File: config.mk
export PLATFORM = ihp-sg13g2
export DESIGN_NAME = sdio_cmd_engine
export DESIGN_NICKNAME = d
export VERILOG_FILES = /design/src/rtl/sdio_pkg.sv /design/src/rtl/sdio_crc7.sv /design/src/rtl/sdio_cmd_engine.sv
export SDC_FILE = /design/constraint.sdc
export NUM_CORES = 1
export LEC_CHECK = 0
export ABC_AREA = 1
export BUFFER_PORTS_ARGS = -buffer_cell sg13g2_buf_4
export CAP_MARGIN = 10
export CORE_MARGIN = 25
export CORE_UTILIZATION = 45
export DETAILED_ROUTE_END_ITERATION = 6
export GPL_ROUTABILITY_DRIVEN = 0
export PLACE_DENSITY = 0.66
export RECOVER_POWER = 25
export SLEW_MARGIN = 5
export SYNTH_ARGS = -nofsm -noshare
export SYNTH_HDL_FRONTEND = slang
export SYNTH_SLANG_ARGS = --single-unit
export TNS_END_PERCENT = 50
File: constraint.sdc
create_clock -name axi_clk -period 2.8 [get_ports axi_clk]
set_clock_uncertainty 0.1 [all_clocks]
set_input_delay 0.42 -clock axi_clk [delete_from_list [all_inputs] [get_ports axi_clk]]
set_output_delay 0.42 -clock axi_clk [all_outputs]
set_load 0.01 [all_outputs]
File: src/rtl/sdio_pkg.sv
// Shared types and constants for the SD/SDIO command-line engine.
package sdio_pkg;

    typedef enum logic [2:0] {
        IDLE,
        SEND,
        WAIT_RESP,
        RECV,
        DONE
    } state_t;

    localparam logic [1:0] ST_OK      = 2'b00;
    localparam logic [1:0] ST_TIMEOUT = 2'b01;
    localparam logic [1:0] ST_CRC_ERR = 2'b10;

    localparam int unsigned FRAME_LEN = 48;
    localparam int unsigned CRC_BITS  = 40;

    // x^7 + x^3 + 1 with the x^7 term implied by the shift
    localparam logic [6:0] CRC7_POLY = 7'h09;

endpackage

File: src/rtl/sdio_crc7.sv
// Serial CRC7 (x^7+x^3+1), MSB-first input, synchronous clear back to zero.
module sdio_crc7
    import sdio_pkg::*;
(
    input  logic       clk,
    input  logic       rst_n,
    input  logic       clear,
    input  logic       bit_en,
    input  logic       bit_in,
    output logic [6:0] crc
);

    logic [6:0] crc_q, crc_d;
    logic       fb;

    always_comb begin
        fb    = bit_in ^ crc_q[6];
        crc_d = crc_q;
        if (clear) begin
            crc_d = '0;
        end else if (bit_en) begin
            crc_d = {crc_q[5:0], 1'b0} ^ (fb ? CRC7_POLY : 7'h00);
        end
    end

    always_ff @(posedge clk or negedge rst_n) begin
        if (!rst_n) begin
            crc_q <= '0;
        end else begin
            crc_q <= crc_d;
        end
    end

    assign crc = crc_q;

endmodule

File: src/rtl/sdio_cmd_engine.sv
// SD/SDIO CMD-line engine: serialises 48-bit command frames and captures optional responses.
// Build option: define SDIO_CMD_CRC_CHECK_EN to check response CRC7, direction and end bits.
//
// state     | meaning
// IDLE      | cmd_ready high, waiting for cmd_valid
// SEND      | driving the 48-bit command frame, one bit per sd_clk fall
// WAIT_RESP | line released, waiting for the response start bit (bounded)
// RECV      | shifting in the remaining 47 response bits
// DONE      | result held on resp_* until resp_ready
module sdio_cmd_engine
    import sdio_pkg::*;
#(
    parameter int unsigned CLK_DIV      = 4,
    parameter int unsigned RESP_TIMEOUT = 64
) (
    input  logic        axi_clk,
    input  logic        axi_resetn,
    input  logic        cmd_valid,
    output logic        cmd_ready,
    input  logic [5:0]  cmd_index,
    input  logic [31:0] cmd_arg,
    input  logic        cmd_resp_en,
    output logic        resp_valid,
    input  logic        resp_ready,
    output logic [5:0]  resp_index,
    output logic [31:0] resp_data,
    output logic [1:0]  resp_status,
    output logic        sd_clk,
    output logic        sd_cmd_o,
    output logic        sd_cmd_oe,
    input  logic        sd_cmd_i
);

    localparam int unsigned DIV_W = (CLK_DIV > 1) ? $clog2(CLK_DIV) : 1;
    localparam int unsigned TO_W  = $clog2(RESP_TIMEOUT + 1);

    logic [DIV_W-1:0] div_cnt_q, div_cnt_d;
    logic             sd_clk_q, sd_clk_d;
    logic             div_tc, rise_tick, fall_tick;

    state_t           state_q, state_d;
    logic             cmd_ready_q, cmd_ready_d;
    logic             resp_valid_q, resp_valid_d;
    logic [5:0]       resp_index_q, resp_index_d;
    logic [31:0]      resp_data_q, resp_data_d;
    logic [1:0]       resp_status_q, resp_status_d;
    logic             sd_cmd_o_q, sd_cmd_o_d;
    logic             sd_cmd_oe_q, sd_cmd_oe_d;
    logic             resp_en_q, resp_en_d;
    logic [39:0]      tx_sr_q, tx_sr_d;
    logic [5:0]       bit_cnt_q, bit_cnt_d;
    logic [TO_W-1:0]  to_cnt_q, to_cnt_d;
    logic [37:0]      rx_sr_q, rx_sr_d;

    logic             accept;
    logic [6:0]       tx_crc;

    always_comb begin
        div_tc    = (div_cnt_q == DIV_W'(CLK_DIV - 1));
        div_cnt_d = div_tc ? '0 : div_cnt_q + 1'b1;
        sd_clk_d  = div_tc ? ~sd_clk_q : sd_clk_q;
        rise_tick = div_tc & ~sd_clk_q;
        fall_tick = div_tc & sd_clk_q;
    end

    assign accept = cmd_valid & cmd_ready_q;

    sdio_crc7 u_crc_tx (
        .clk    (axi_clk),
        .rst_n  (axi_resetn),
        .clear  (accept),
        .bit_en (fall_tick && (state_q == SEND) && (bit_cnt_q < 6'(CRC_BITS))),
        .bit_in (tx_sr_q[39]),
        .crc    (tx_crc)
    );

`ifdef SDIO_CMD_CRC_CHECK_EN
    logic       rx_dir_q, rx_dir_d;
    logic [6:0] rx_crc_sr_q, rx_crc_sr_d;
    logic [6:0] rx_crc;

    sdio_crc7 u_crc_rx (
        .clk    (axi_clk),
        .rst_n  (axi_resetn),
        .clear  (accept),
        .bit_en (rise_tick && (((state_q == WAIT_RESP) && !sd_cmd_i) ||
                               ((state_q == RECV) && (bit_cnt_q < 6'(CRC_BITS))))),
        .bit_in (sd_cmd_i),
        .crc    (rx_crc)
    );
`endif

    always_comb begin
        state_d       = state_q;
        cmd_ready_d   = cmd_ready_q;
        resp_valid_d  = resp_valid_q;
        resp_index_d  = resp_index_q;
        resp_data_d   = resp_data_q;
        resp_status_d = resp_status_q;
        sd_cmd_o_d    = sd_cmd_o_q;
        sd_cmd_oe_d   = sd_cmd_oe_q;
        resp_en_d     = resp_en_q;
        tx_sr_d       = tx_sr_q;
        bit_cnt_d     = bit_cnt_q;
        to_cnt_d      = to_cnt_q;
        rx_sr_d       = rx_sr_q;
`ifdef SDIO_CMD_CRC_CHECK_EN
        rx_dir_d      = rx_dir_q;
        rx_crc_sr_d   = rx_crc_sr_q;
`endif

        case (state_q)
            IDLE: begin
                cmd_ready_d = 1'b1;
                if (accept) begin
                    state_d     = SEND;
                    cmd_ready_d = 1'b0;
                    tx_sr_d     = {2'b01, cmd_index, cmd_arg};
                    resp_en_d   = cmd_resp_en;
                    bit_cnt_d   = '0;
                    to_cnt_d    = '0;
                end
            end

            SEND: begin
                if (fall_tick) begin
                    if (bit_cnt_q < 6'(FRAME_LEN)) begin
                        sd_cmd_oe_d = 1'b1;
                        bit_cnt_d   = bit_cnt_q + 1'b1;
                        if (bit_cnt_q < 6'(CRC_BITS)) begin
                            sd_cmd_o_d = tx_sr_q[39];
                            tx_sr_d    = {tx_sr_q[38:0], 1'b0};
                        end else if (bit_cnt_q < 6'(FRAME_LEN - 1)) begin
                            // CRC occupies bits 40..46, so the low 3 bits of the count select it
                            sd_cmd_o_d = tx_crc[3'd6 - bit_cnt_q[2:0]];
                        end else begin
                            sd_cmd_o_d = 1'b1;
                        end
                    end else begin
                        sd_cmd_oe_d = 1'b0;
                        sd_cmd_o_d  = 1'b1;
                        bit_cnt_d   = '0;
                        to_cnt_d    = '0;
                        if (resp_en_q) begin
                            state_d = WAIT_RESP;
                        end else begin
                            state_d       = DONE;
                            resp_valid_d  = 1'b1;
                            resp_status_d = ST_OK;
                            resp_index_d  = '0;
                            resp_data_d   = '0;
                        end
                    end
                end
            end

            WAIT_RESP: begin
                if (rise_tick) begin
                    if (!sd_cmd_i) begin
                        state_d   = RECV;
                        bit_cnt_d = 6'd1;
                    end else if (to_cnt_q >= TO_W'(RESP_TIMEOUT - 1)) begin
                        to_cnt_d      = TO_W'(RESP_TIMEOUT);
                        state_d       = DONE;
                        resp_valid_d  = 1'b1;
                        resp_status_d = ST_TIMEOUT;
                        resp_index_d  = '0;
                        resp_data_d   = '0;
                    end else begin
                        to_cnt_d = to_cnt_q + 1'b1;
                    end
                end
            end

            RECV: begin
                if (rise_tick) begin
                    if (bit_cnt_q < 6'(FRAME_LEN - 1)) begin
                        bit_cnt_d = bit_cnt_q + 1'b1;
                        if ((bit_cnt_q >= 6'd2) && (bit_cnt_q < 6'(CRC_BITS))) begin
                            rx_sr_d = {rx_sr_q[36:0], sd_cmd_i};
                        end
`ifdef SDIO_CMD_CRC_CHECK_EN
                        if (bit_cnt_q == 6'd1) begin
                            rx_dir_d = sd_cmd_i;
                        end
                        if (bit_cnt_q >= 6'(CRC_BITS)) begin
                            rx_crc_sr_d = {rx_crc_sr_q[5:0], sd_cmd_i};
                        end
`endif
                    end else begin
                        state_d       = DONE;
                        resp_valid_d  = 1'b1;
                        resp_index_d  = rx_sr_q[37:32];
                        resp_data_d   = rx_sr_q[31:0];
`ifdef SDIO_CMD_CRC_CHECK_EN
                        resp_status_d = ((rx_crc_sr_q != rx_crc) || rx_dir_q || !sd_cmd_i)
                                        ? ST_CRC_ERR : ST_OK;
`else
                        resp_status_d = ST_OK;
`endif
                    end
                end
            end

            DONE: begin
                if (resp_ready) begin
                    state_d      = IDLE;
                    resp_valid_d = 1'b0;
                    cmd_ready_d  = 1'b1;
                end
            end

            default: state_d = IDLE;
        endcase
    end

    always_ff @(posedge axi_clk or negedge axi_resetn) begin
        if (!axi_resetn) begin
            div_cnt_q     <= '0;
            sd_clk_q      <= 1'b0;
            state_q       <= IDLE;
            cmd_ready_q   <= 1'b0;
            resp_valid_q  <= 1'b0;
            resp_index_q  <= '0;
            resp_data_q   <= '0;
            resp_status_q <= ST_OK;
            sd_cmd_o_q    <= 1'b1;
            sd_cmd_oe_q   <= 1'b0;
            resp_en_q     <= 1'b0;
            tx_sr_q       <= '0;
            bit_cnt_q     <= '0;
            to_cnt_q      <= '0;
            rx_sr_q       <= '0;
`ifdef SDIO_CMD_CRC_CHECK_EN
            rx_dir_q      <= 1'b0;
            rx_crc_sr_q   <= '0;
`endif
        end else begin
            div_cnt_q     <= div_cnt_d;
            sd_clk_q      <= sd_clk_d;
            state_q       <= state_d;
            cmd_ready_q   <= cmd_ready_d;
            resp_valid_q  <= resp_valid_d;
            resp_index_q  <= resp_index_d;
            resp_data_q   <= resp_data_d;
            resp_status_q <= resp_status_d;
            sd_cmd_o_q    <= sd_cmd_o_d;
            sd_cmd_oe_q   <= sd_cmd_oe_d;
            resp_en_q     <= resp_en_d;
            tx_sr_q       <= tx_sr_d;
            bit_cnt_q     <= bit_cnt_d;
            to_cnt_q      <= to_cnt_d;
            rx_sr_q       <= rx_sr_d;
`ifdef SDIO_CMD_CRC_CHECK_EN
            rx_dir_q      <= rx_dir_d;
            rx_crc_sr_q   <= rx_crc_sr_d;
`endif
        end
    end

    assign cmd_ready   = cmd_ready_q;
    assign resp_valid  = resp_valid_q;
    assign resp_index  = resp_index_q;
    assign resp_data   = resp_data_q;
    assign resp_status = resp_status_q;
    assign sd_clk      = sd_clk_q;
    assign sd_cmd_o    = sd_cmd_o_q;
    assign sd_cmd_oe   = sd_cmd_oe_q;

endmodule

==> results of run 1 <==
==> cell families (layout without fill, tap and decap cells) <==
group / count (synthesis) / after routing / share of synthesized area
other: 1 / 1 / 0.000563
xor gates and xnor gates: 7 / 7 / 0.00788
DFF: 148 / 148 / 0.562
buffers and inverters: 124 / 299 / 0.0744
and+or+nand+nor: 387 / 387 / 0.248
AOI/OAI and AO/OA: 150 / 150 / 0.107
==> state kept, by name (all words and copies together) (netlist names) <==
name          cells
resp_en_q         1
sd_cmd_oe         1
cmd_ready         1
resp_index        6
resp_status       1
sd_cmd_o          1
div_cnt_q         2
resp_valid        1
to_cnt_q          7
sd_clk            1
rx_sr_q          38
resp_data        32
state_q           3
tx_sr_q          40
u_crc_tx.crc      7
bit_cnt_q         6
==> per-layer routing <==
layer	track usage	part of all wire	vias up
Metal3	0.0999	0.44	33
Metal4	0	0.0057	0
Metal5	0	0	-
Metal2	0.152	0.56	2332
Metal1	-	-	3026
==> cells in the final DEF, fill, tap and decap left out, types with 2 or more instances in the layout <==
cell,synthesis,routed
buf_4,2,86
buf_2,20,2
buf_1,15,72
buf_16,0,16
a21oi_1,14,14
inv_2,2,2
nor3_2,3,3
nand3b_1,2,2
nor2b_1,4,4
a22oi_1,3,3
nand2b_1,42,42
nand2_1,190,191
nand2_2,55,54
nor2_2,3,3
nor3_1,7,7
nor2b_2,2,2
nor2_1,62,62
xnor2_1,6,6
inv_1,76,88
buf_8,9,33
dfrbpq_1,148,148
nand3_1,15,15
o21ai_1,130,130
==> metrics by stage <==
step | hold slack, ns | std cells | utilization | cell area [um^2]
CTS | 0.0897 | 992 | 0.561 | 15700
floorplan | 0.158 | 817 | - | 12900
global route | 0.0840 | 992 | 0.561 | 15700
detailed placement | 0.174 | 931 | 0.505 | 14200
finish | 0.116 | 992 | 0.561 | 15700
global placement | 0.173 | 931 | 0.505 | 14200
==> worst max-delay path by stage <==
stage | from | end
after floorplan | cmd_valid | to_cnt_q[1]
final | state_q[1] | resp_data[8]
after CTS | state_q[2] | resp_data[8]
after global routing | state_q[2] | resp_data[7]
after detailed placement | state_q[1] | resp_data[20]
after global placement | sd_cmd_i | resp_data[13]
==> worst reg2reg max path, stage by stage, from the launching register on <==
cell	delay (ns)
dfrbpq_1	0.22
inv_1	0.07
nor3_2	0.19
nor2b_2	0.19
and2_1	0.17
nor2_1	0.07
nand2_2	0.09
buf_1	0.24
buf_1	0.27
nand2_2	0.08
nand2_1	0.04
==> final cells by class <==
cell class | instances | share of cell area
multi-input combinational | 544 | 0.297
clock inverter | 12 | 0.00416
tie | 1 | 0.000462
timing repair buffer | 160 | 0.114
sequential | 148 | 0.461
inverter | 78 | 0.0272
clock buffer | 49 | 0.0957
==> power by group <==
part | internal [mW] | switching [mW]
sequential | 3.47 | 0.161
combinational | 0.511 | 0.909
clock | 1.70 | 0.745
total | 5.69 | 1.81
==> metrics.md, run 1 <==
| Metric | Value |
|---|---|
| Average size of a mapped cell | `15.8 um^2` |
| CP Max Fanout | `8` |
| Hold_buf cts | `0` |
| GR Util All Layers | `0.0617` |
| Register area | `7250 um^2` |
| WL Metal4 | `approximately 120 um` |
| Outcome | `finished, violations left` |
| Max Slew Vio Count | `0` |
| HP Class | `primary input to register` |
| Post-Synthesis Cell Area | `12900 um^2` |
| RSZ-0062 raised after global routing | `false` |
| Worst setup EP type | `register` |
| Port bufs | `87` |
| Hold Path Cell Cnt | `2` |
| First-pass GRT wire length | `34800 um` |
| Routed WL per cell | `roughly 22 um` |
| Max-Cap Viols | `0` |
| Die area | `a little under 50000 um^2` |
| Reg2Reg Capture Point | `resp_data[8]` |
| Placed wire-length estimate | `16400 um` |
| Crit start category | `register` |
| Hold_sp | `cmd_valid` |
| Area Growth Syn to Fin | `21.9%` |
| Filler cell count | `1572` |
| Drt total wl | `~22000 um` |
| Overflow after GRT | `0` |
| Clk Latency, worst-skew pair | `between 0.3 and 0.4 ns` |
| Min-Delay Endpoint | `u_crc_tx.crc[0]` |
| Multi-input combinational cell area | `4670 um^2` |
| Most common cell in the netlist | `nand2_1` |
| DIE HEIGHT | `~220 um` |
| Metal2 Wirelength | `12000 um` |
| Core box area | `~28000 um^2` |
| Initial antenna violation count | `0` |
| Post-synth top cells | `190 x nand2_1, 148 x dfrbpq_1, 130 x o21ai_1` |
| Synth Register Bits | `148` |
| Largest net degree at the start of global routing | `17` |
| Critical path class | `register to register` |
| Total power | `7.50 mW` |
| Share of the synthesized area in the top cell type | `0.562` |
| Critical path's top delay family | `simple AND/OR/NAND/NOR gates` |
| Rows | `44` |
| CTS tree | `built` |
| Top post-synthesis cells by area | `dfrbpq_1 56%, nand2_1 11%, o21ai_1 9.1%` |
| Clock transition at path regs | `~0.02 ns` |
| Final Critical Period | `~1.9 ns` |
| CTS Buffer Depth | `3` |
| Inserted Diodes | `0` |
| DRC | `0` |
| Starting density of the core | `0.460` |
| Tap cells | `0` |
| Post-CTS setup buffers | `0` |
| Post-cts sizing count | `0` |
| RR Startpoint | `state_q[1]` |
| Max-slew headroom | `0.879` |
| CP max-delay cell | `buf_1` |
| Highest clock rate | `0.538 GHz` |
| Nets | `around 1000` |
| Cells after Synth | `~800` |
| Post-synth top flop | `dfrbpq_1` |
| Pins over their fanout limit | `1` |
| Biggest cell delay along the critical path | `0.27 ns` |
| Reg2reg path depth | `10` |
| Worst slew pin tran | `roughly 0.30 ns` |
| CP arrival | `around 2.0 ns` |
| H-tree levels | `5` |
| Pre-Repair DR Iteration Count | `4` |
| Detailed-route via count | `5391` |
| Num CTS Buffers | `49` |
| Leading area contributor after synthesis | `dfrbpq_1` |
| Root Buffer | `buf_8` |
| Worst-path cell chain | `inv_1 > nor3_2 > nor2b_2 > and2_1 > nor2_1 > nand2_2 > buf_1 > buf_1 > nand2_2 > nand2_1` |
| Final Hold Vio Count | `0` |
| WP depth | `10` |
| Leak | `between 800 and 900 nW` |
| Clock Sinks | `around 150` |
| Yosys warns | `1` |
| R2r setup slk | `about 0.94 ns` |
| Sequential share of the synthesized area | `0.562` |
| Vias in the first global route | `between 5000 and 6000` |
| Initial DRC Count | `227` |
| Die X | `around 220 um` |
| CP Buf/Inv Count | `3` |
| Final setup viols | `0` |
| Tcrit/Tclk final | `0.663` |
| Number of I/O pins | `89` |
| Violated checks | `max-fanout violations` |
| Pre-CTS WS | `around 0.92 ns` |
| Yosys cell types | `29` |
| Final setup TNS | `0 ns` |
| WL Metal3 | `about 9500 um` |
| Share of cells above drive strength 1 | `0.204` |
| Syn nets | `861` |
| Post-route ant nets | `0` |
| Vias per inst | `5.43` |
| VDD IR max | `approximately 0.011 V` |
| Critical path data required time | `2.95 ns` |
| Pwr Density | `around 480 nW/um^2` |
| Final worst setup slack | `0.942 ns` |
(Power assumes the default switching activity.)
==> run 2, diff against run 1 <==
Settings changed: PLACE_DENSITY 0.66 to 0.68.
Clock period 2.8 ns to 1.69 ns, I/O delays scaled along.
==> metrics.md, run 2 (synthesized netlist as in run 1, its figures left out) <==
| Metric | Value |
|---|---|
| Rows | `44 (unchanged)` |
| Routed WL per cell | `21.8 um (-0.46%)` |
| Die X | `219 um (unchanged)` |
| Clock Sinks | `148 (unchanged)` |
| Area Growth Syn to Fin | `25.1%` |
| Outcome | `finished, violations left` |
| Critical path's top delay family | `simple AND/OR/NAND/NOR gates` |
| Placed cells | `951 (+2.1%)` |
| Tap cells | `0 (unchanged)` |
| WL Metal4 | `288 um (+130%)` |
| CP most frequent cell | `nand2_2` |
| VDD IR max | `0.0280 V (+150%)` |
| Root Buffer | `buf_8` |
| Worst slew pin tran | `0.243 ns (-0.0607 ns)` |
| Core box area | `28000 um^2 (unchanged)` |
| CTS Buffer Depth | `3 (unchanged)` |
| Max Slew Vio Count | `0 (unchanged)` |
| Final setup TNS | `0 ns (unchanged)` |
| Number of I/O pins | `89 (unchanged)` |
| Post-route ant nets | `0 (unchanged)` |
| Highest clock rate | `0.651 GHz (+21%)` |
| Clk Latency, worst-skew pair | `0.37 ns (about the same)` |
| Most frequent cells in the layout | `191 x nand2_1, 148 x dfrbpq_1, 130 x o21ai_1` |
| Share of cells above drive strength 1 | `0.224 (+0.0208)` |
| Detailed-route via count | `5544 (+2.8%)` |
| Final Critical Period | `1.54 ns (-0.322 ns)` |
| H-tree levels | `5 (unchanged)` |
| Critical path data required time | `1.83 ns (-1.12 ns)` |
| Pre-Repair DR Iteration Count | `4 (unchanged)` |
| Violated checks | `max-fanout violations` |
| Max-Cap Viols | `0 (unchanged)` |
| Nets | `1050 (+2.3%)` |
| Largest net degree at the start of global routing | `17 (unchanged)` |
| CP Buf/Inv Count | `2 (-1)` |
| Vias per inst | `5.46 (+0.41%)` |
| Overflow after GRT | `0 (unchanged)` |
| Port bufs | `87 (unchanged)` |
| Worst setup EP type | `register` |
| CP arrival | `1.68 ns (-0.33 ns)` |
| HP Class | `primary input to register` |
| CP max-delay cell | `dfrbpq_1` |
| GR Util All Layers | `0.0632 (+0.00149)` |
| Pwr Density | `789 nW/um^2 (+65%)` |
| Clock transition at path regs | `0.02 ns (about the same)` |
| Worst-path cell chain | `inv_1 > nor3_2 > nor2b_2 > and2_1 > nor2_1 > nand2_2 > buf_2 > nand2_2 > nand2_1` |
| Initial antenna violation count | `0 (unchanged)` |
| Metal2 Wirelength | `12200 um (+1.3%)` |
| Tcrit/Tclk final | `0.909 (+0.245)` |
| DRC | `0 (unchanged)` |
| Die area | `48100 um^2 (unchanged)` |
| WL Metal3 | `9620 um (+1.0%)` |
| Num CTS Buffers | `49 (unchanged)` |
| Inserted Diodes | `0 (unchanged)` |
| Biggest cell delay along the critical path | `0.22 ns (-0.05 ns)` |
| CP Max Fanout | `8 (unchanged)` |
| Starting density of the core | `0.460 (unchanged)` |
| Pins over their fanout limit | `1 (unchanged)` |
| Max-slew headroom | `0.903 (+0.0242)` |
| Final setup viols | `0 (unchanged)` |
| DIE HEIGHT | `219 um (unchanged)` |
| Vias in the first global route | `5809 (+1.2%)` |
| First-pass GRT wire length | `35600 um (+2.4%)` |
| Largest Register | `tx_sr_q` |
| Final Non-Filler Cells | `1016 (+2.4%)` |
| Crit start category | `register` |
| CTS tree | `built` |
| Commonest non-fill, non-tap cell in the layout | `nand2_1` |
| Total power | `12.7 mW (+70%)` |
| Drt total wl | `22100 um (+2.0%)` |
| Final Hold Vio Count | `0 (unchanged)` |
| Max reg flops | `40 (unchanged)` |
| Leak | `856 nW (-1.2%)` |
| RSZ-0062 raised after global routing | `false` |
| Critical path class | `register to register` |
| Initial DRC Count | `246 (+8.4%)` |
| Placed wire-length estimate | `16900 um (+2.8%)` |
[run 2: worst min-delay path, stage by stage]
cell     delay [ns]
buf_4          0.07
inv_1          0.05
o21ai_1        0.08
[run 2: area by class of cell]
type | count | area (um^2)
sequential | 148 | 7250
clock buffer | 49 | 1500
fill | 1515 | 11900
tie | 1 | 7.26
timing repair buffer | 184 | 2190
clock inverter | 12 | 65.3
inverter | 78 | 428
multi-input combinational | 544 | 4680
[run 2: metal layers]
layer / GRT usage / share of wire / vias up
Metal5: 0 / 0.00041 / -
Metal4: 0 / 0.013 / 2
Metal3: 0.101 / 0.43 / 62
Metal2: 0.157 / 0.55 / 2403
Metal1: - / - / 3077
[run 2: path summary, 6_finish.rpt]
kind / from / to / slack, ns / cells past startpoint
setup reg to reg: state_q[1] / resp_data[12] / 0.15 / 9
hold reg to reg: div_cnt_q[0] / div_cnt_q[0] / 0.17 / 1
hold / removal: sd_cmd_i / rx_sr_q[0] / 0.03 / 3
setup / recovery: state_q[1] / resp_data[12] / 0.15 / 9
min in group asynchronous: axi_resetn / u_crc_tx.crc[4] / 0.32 / 2
max in group asynchronous: axi_resetn / tx_sr_q[3] / 0.82 / 3
[run 2: metrics by stage]
stage	util	cell area (um^2)	setup slack, ns	hold WS, ns
5_1_grt	0.576	16100	0.0102	0.00663
4_1_cts	0.575	16100	0.0742	0.0126
2_1_floorplan	-	12900	0.422	0.158
3_3_place_gp	0.517	14500	0.147	0.169
3_5_place_dp	0.517	14500	0.105	0.173
6_report	0.576	16100	0.155	0.0303
[run 2: report_power, final]
| group | internal [mW] | switching, mW |
|---|---|---|
| combinational | 1.08 | 1.63 |
| clock | 2.82 | 1.20 |
| sequential | 5.75 | 0.252 |
| total | 9.65 | 3.08 |
[run 2: repair_timing]
action / in CTS / in global routing
gates resized for setup: 0 / 5
setup buffers: 0 / 1
hold buffers: 3 / 0
endpoints found under the hold margin: 3 / 0
setup endpoints to repair: 0 / 23
==> run 3, diff against run 2 <==
Settings changed: ABC_AREA 1 to unset, PLACE_DENSITY 0.68 to 0.69.
==> metrics.md, run 3 <==
| Metric | Value |
|---|---|
| Final setup TNS | `0 ns (unchanged)` |
| Nets | `795 (-24%)` |
| Vias per inst | `6.14 (+12%)` |
| GR Util All Layers | `0.0594 (-0.00377)` |
| Pwr Density | `787 nW/um^2 (-0.33%)` |
| Detailed-route via count | `4669 (-16%)` |
| Violated checks | `max-fanout violations` |
| CP arrival | `1.73 ns (+0.05 ns)` |
| Rows | `44 (unchanged)` |
| CTS Buffer Depth | `3 (unchanged)` |
| Num CTS Buffers | `49 (unchanged)` |
| Yosys warns | `1 (unchanged)` |
| Post-synth top flop | `dfrbpq_1` |
| First-pass GRT wire length | `33100 um (-7.0%)` |
| Worst slew pin tran | `0.459 ns (+0.216 ns)` |
| Final worst setup slack | `0.113 ns (-0.0418 ns)` |
| Yosys cell types | `32 (+10%)` |
| Worst setup EP type | `register` |
| VDD IR max | `0.0156 V (-44%)` |
| Most frequent cells in the layout | `155 x mux2_1, 148 x dfrbpq_1, 88 x buf_4` |
| Min-Delay Endpoint | `rx_sr_q[0]` |
| Post-route ant nets | `0 (unchanged)` |
| Largest Register | `tx_sr_q` |
| Final Critical Period | `1.58 ns (+0.0418 ns)` |
| Post-synthesis xor/xnor area fraction | `0.00569 (-0.00219)` |
| Tcrit/Tclk final | `0.933 (+0.0248)` |
| RSZ-0062 raised after global routing | `false` |
| Clock Sinks | `148 (unchanged)` |
| Largest family of logic cells by synthesized area | `multiplexers` |
| R2r setup slk | `0.11 ns (-0.04 ns)` |
| Metal2 Wirelength | `10500 um (-14%)` |
| Hold Path Cell Cnt | `3 (unchanged)` |
| Hold_sp | `sd_cmd_i` |
| Max reg flops | `40 (unchanged)` |
| Routed WL per cell | `27.5 um (+26%)` |
| Starting density of the core | `0.458 (-0.00199)` |
| Highest clock rate | `0.634 GHz (-2.7%)` |
| Leak | `895 nW (+4.7%)` |
| Synth Register Bits | `148 (unchanged)` |
| Post-synthesis simple-gate area fraction | `0.111 (-0.137)` |
| Initial DRC Count | `224 (-8.9%)` |
| Post-Synthesis Cell Area | `12800 um^2 (-1.0%)` |
| CTS tree | `built` |
| Post-synth top cells | `155 x mux2_1, 148 x dfrbpq_1, 45 x and2_1` |
| Placed wire-length estimate | `15700 um (-7.4%)` |
| Final setup viols | `0 (unchanged)` |
| DRC | `0 (unchanged)` |
| Outcome | `finished, violations left` |
| Pre-Repair DR Iteration Count | `4 (unchanged)` |
| Tap cells | `0 (unchanged)` |
| Reg2Reg Capture Point | `resp_data[2]` |
| H-tree levels | `5 (unchanged)` |
| Clock transition at path regs | `0.03 ns (about the same)` |
| DIE HEIGHT | `218 um (-0.39%)` |
| Leading area contributor after synthesis | `dfrbpq_1` |
| HP Class | `primary input to register` |
| Reg2reg path depth | `7 (-2)` |
| Critical path data required time | `1.84 ns (about the same)` |
| Commonest non-fill, non-tap cell in the layout | `mux2_1` |
| Sequential share of the synthesized area | `0.568 (+0.00567)` |
| Post-synthesis compound-gate area fraction | `0.0394 (-0.0677)` |
| Critical path class | `register to register` |
| Root Buffer | `buf_8` |
| Largest net degree at the start of global routing | `17 (unchanged)` |
| Share of the synthesized area in the top cell type | `0.568 (+0.00567)` |
| WL Metal3 | `9980 um (+3.8%)` |
| Port bufs | `87 (unchanged)` |
| Die X | `218 um (-0.39%)` |
| WL Metal4 | `365 um (+27%)` |
| Top post-synthesis cells by area | `dfrbpq_1 57%, mux2_1 22%, and2_1 3.2%` |
| CP Max Fanout | `8 (unchanged)` |
| Syn nets | `616 (-28%)` |
| Overflow after GRT | `0 (unchanged)` |
| Share of cells above drive strength 1 | `0.198 (-0.0260)` |
| Initial antenna violation count | `0 (unchanged)` |
| Vias in the first global route | `5039 (-13%)` |
| Pins over their fanout limit | `1 (unchanged)` |
| Pre-CTS WS | `0.144 ns (+0.0395 ns)` |
| Max-slew headroom | `0.817 (-0.0862)` |
| Max-Cap Viols | `0 (unchanged)` |
| Core box area | `27900 um^2 (-0.57%)` |
| Area Growth Syn to Fin | `22.8%` |
| Crit start category | `register` |
| Clk Latency, worst-skew pair | `0.37 ns (about the same)` |
| Max Slew Vio Count | `0 (unchanged)` |
| Die area | `47700 um^2 (-0.77%)` |
| Final Hold Vio Count | `0 (unchanged)` |
| Number of I/O pins | `89 (unchanged)` |
| Average size of a mapped cell | `22.3 um^2 (+41%)` |
| Post-synthesis mux area share | `0.220 (+0.220)` |
| Most common cell in the netlist | `mux2_1` |
| Inserted Diodes | `0 (unchanged)` |
| Cells after Synth | `572 (-30%)` |
| RR Startpoint | `sd_clk` |
| Drt total wl | `20900 um (-5.5%)` |
## run 3: worst max path at each step
stage | from | to | slack [ns]
floorplan | sd_clk | resp_data[0] | 0.39
global placement | state_q[1] | resp_data[0] | 0.20
detailed placement | sd_clk | resp_data[2] | 0.14
CTS | sd_clk | resp_data[20] | 0.14
global route | state_q[1] | bit_cnt_q[2] | 0.02
finish | sd_clk | resp_data[2] | 0.11
## run 3: logic make-up (layout without fill, tap and decap cells)
family                    Yosys count  count (layout)
buffers and inverters              57             246
xor gates and xnor gates            5               5
other                               1               1
AOI/OAI and AO/OA                  51              51
muxes                             155             155
and+or+nand+nor                   155             155
DFF                               148             148
## run 3: metal layers
metal,up-vias,GRT usage,share of wire
Metal5,-,0,0.00019
Metal2,2115,0.138,0.50
Metal4,2,0.000368,0.017
Metal1,2475,-,-
Metal3,77,0.103,0.48
## run 3: what timing repair did
| item | CTS | global route |
|---|---|---|
| resized for setup | 0 | 0 |
| setup buffers | 0 | 0 |
| hold buffers | 5 | 0 |
| endpoints found under the hold margin | 6 | 0 |
## run 3: where the power goes
group	switching, mW	total, mW	internal (mW)
Combinational	0.985	2.39	1.40
Sequential	0.281	5.92	5.64
Clock	1.21	4.03	2.82
Total	2.47	12.3	9.86
## run 3: cell type report
class	instances	area (um^2)
Fill cell	1401	12200
Sequential cell	148	7250
Multi-Input combinational cell	366	4800
Timing Repair Buffer	174	2000
Clock buffer	49	1500
Clock inverter	12	65.3
Inverter	11	59.9
Tie cell	1	7.26
## run 3: through the flow
step	cells	hold slack, ns	utilization	area (um^2)	total power, mW
2_1_floorplan	572	0.162	-	12800	7.98
3_3_place_gp	695	0.181	0.504	14000	8.28
3_5_place_dp	695	0.185	0.504	14000	8.35
4_1_cts	761	0.0497	0.563	15700	12.4
5_1_grt	761	0.0599	0.563	15700	12.8
6_report	761	0.0667	0.563	15700	12.3
## run 3: worst max-delay path, stage by stage, from the launching register on
cell      delay, ns
dfrbpq_1       0.24
xor2_1         0.17
nand4_1        0.16
o21ai_1        0.19
nand3_1        0.12
buf_4          0.13
buf_1          0.18
mux2_1         0.18
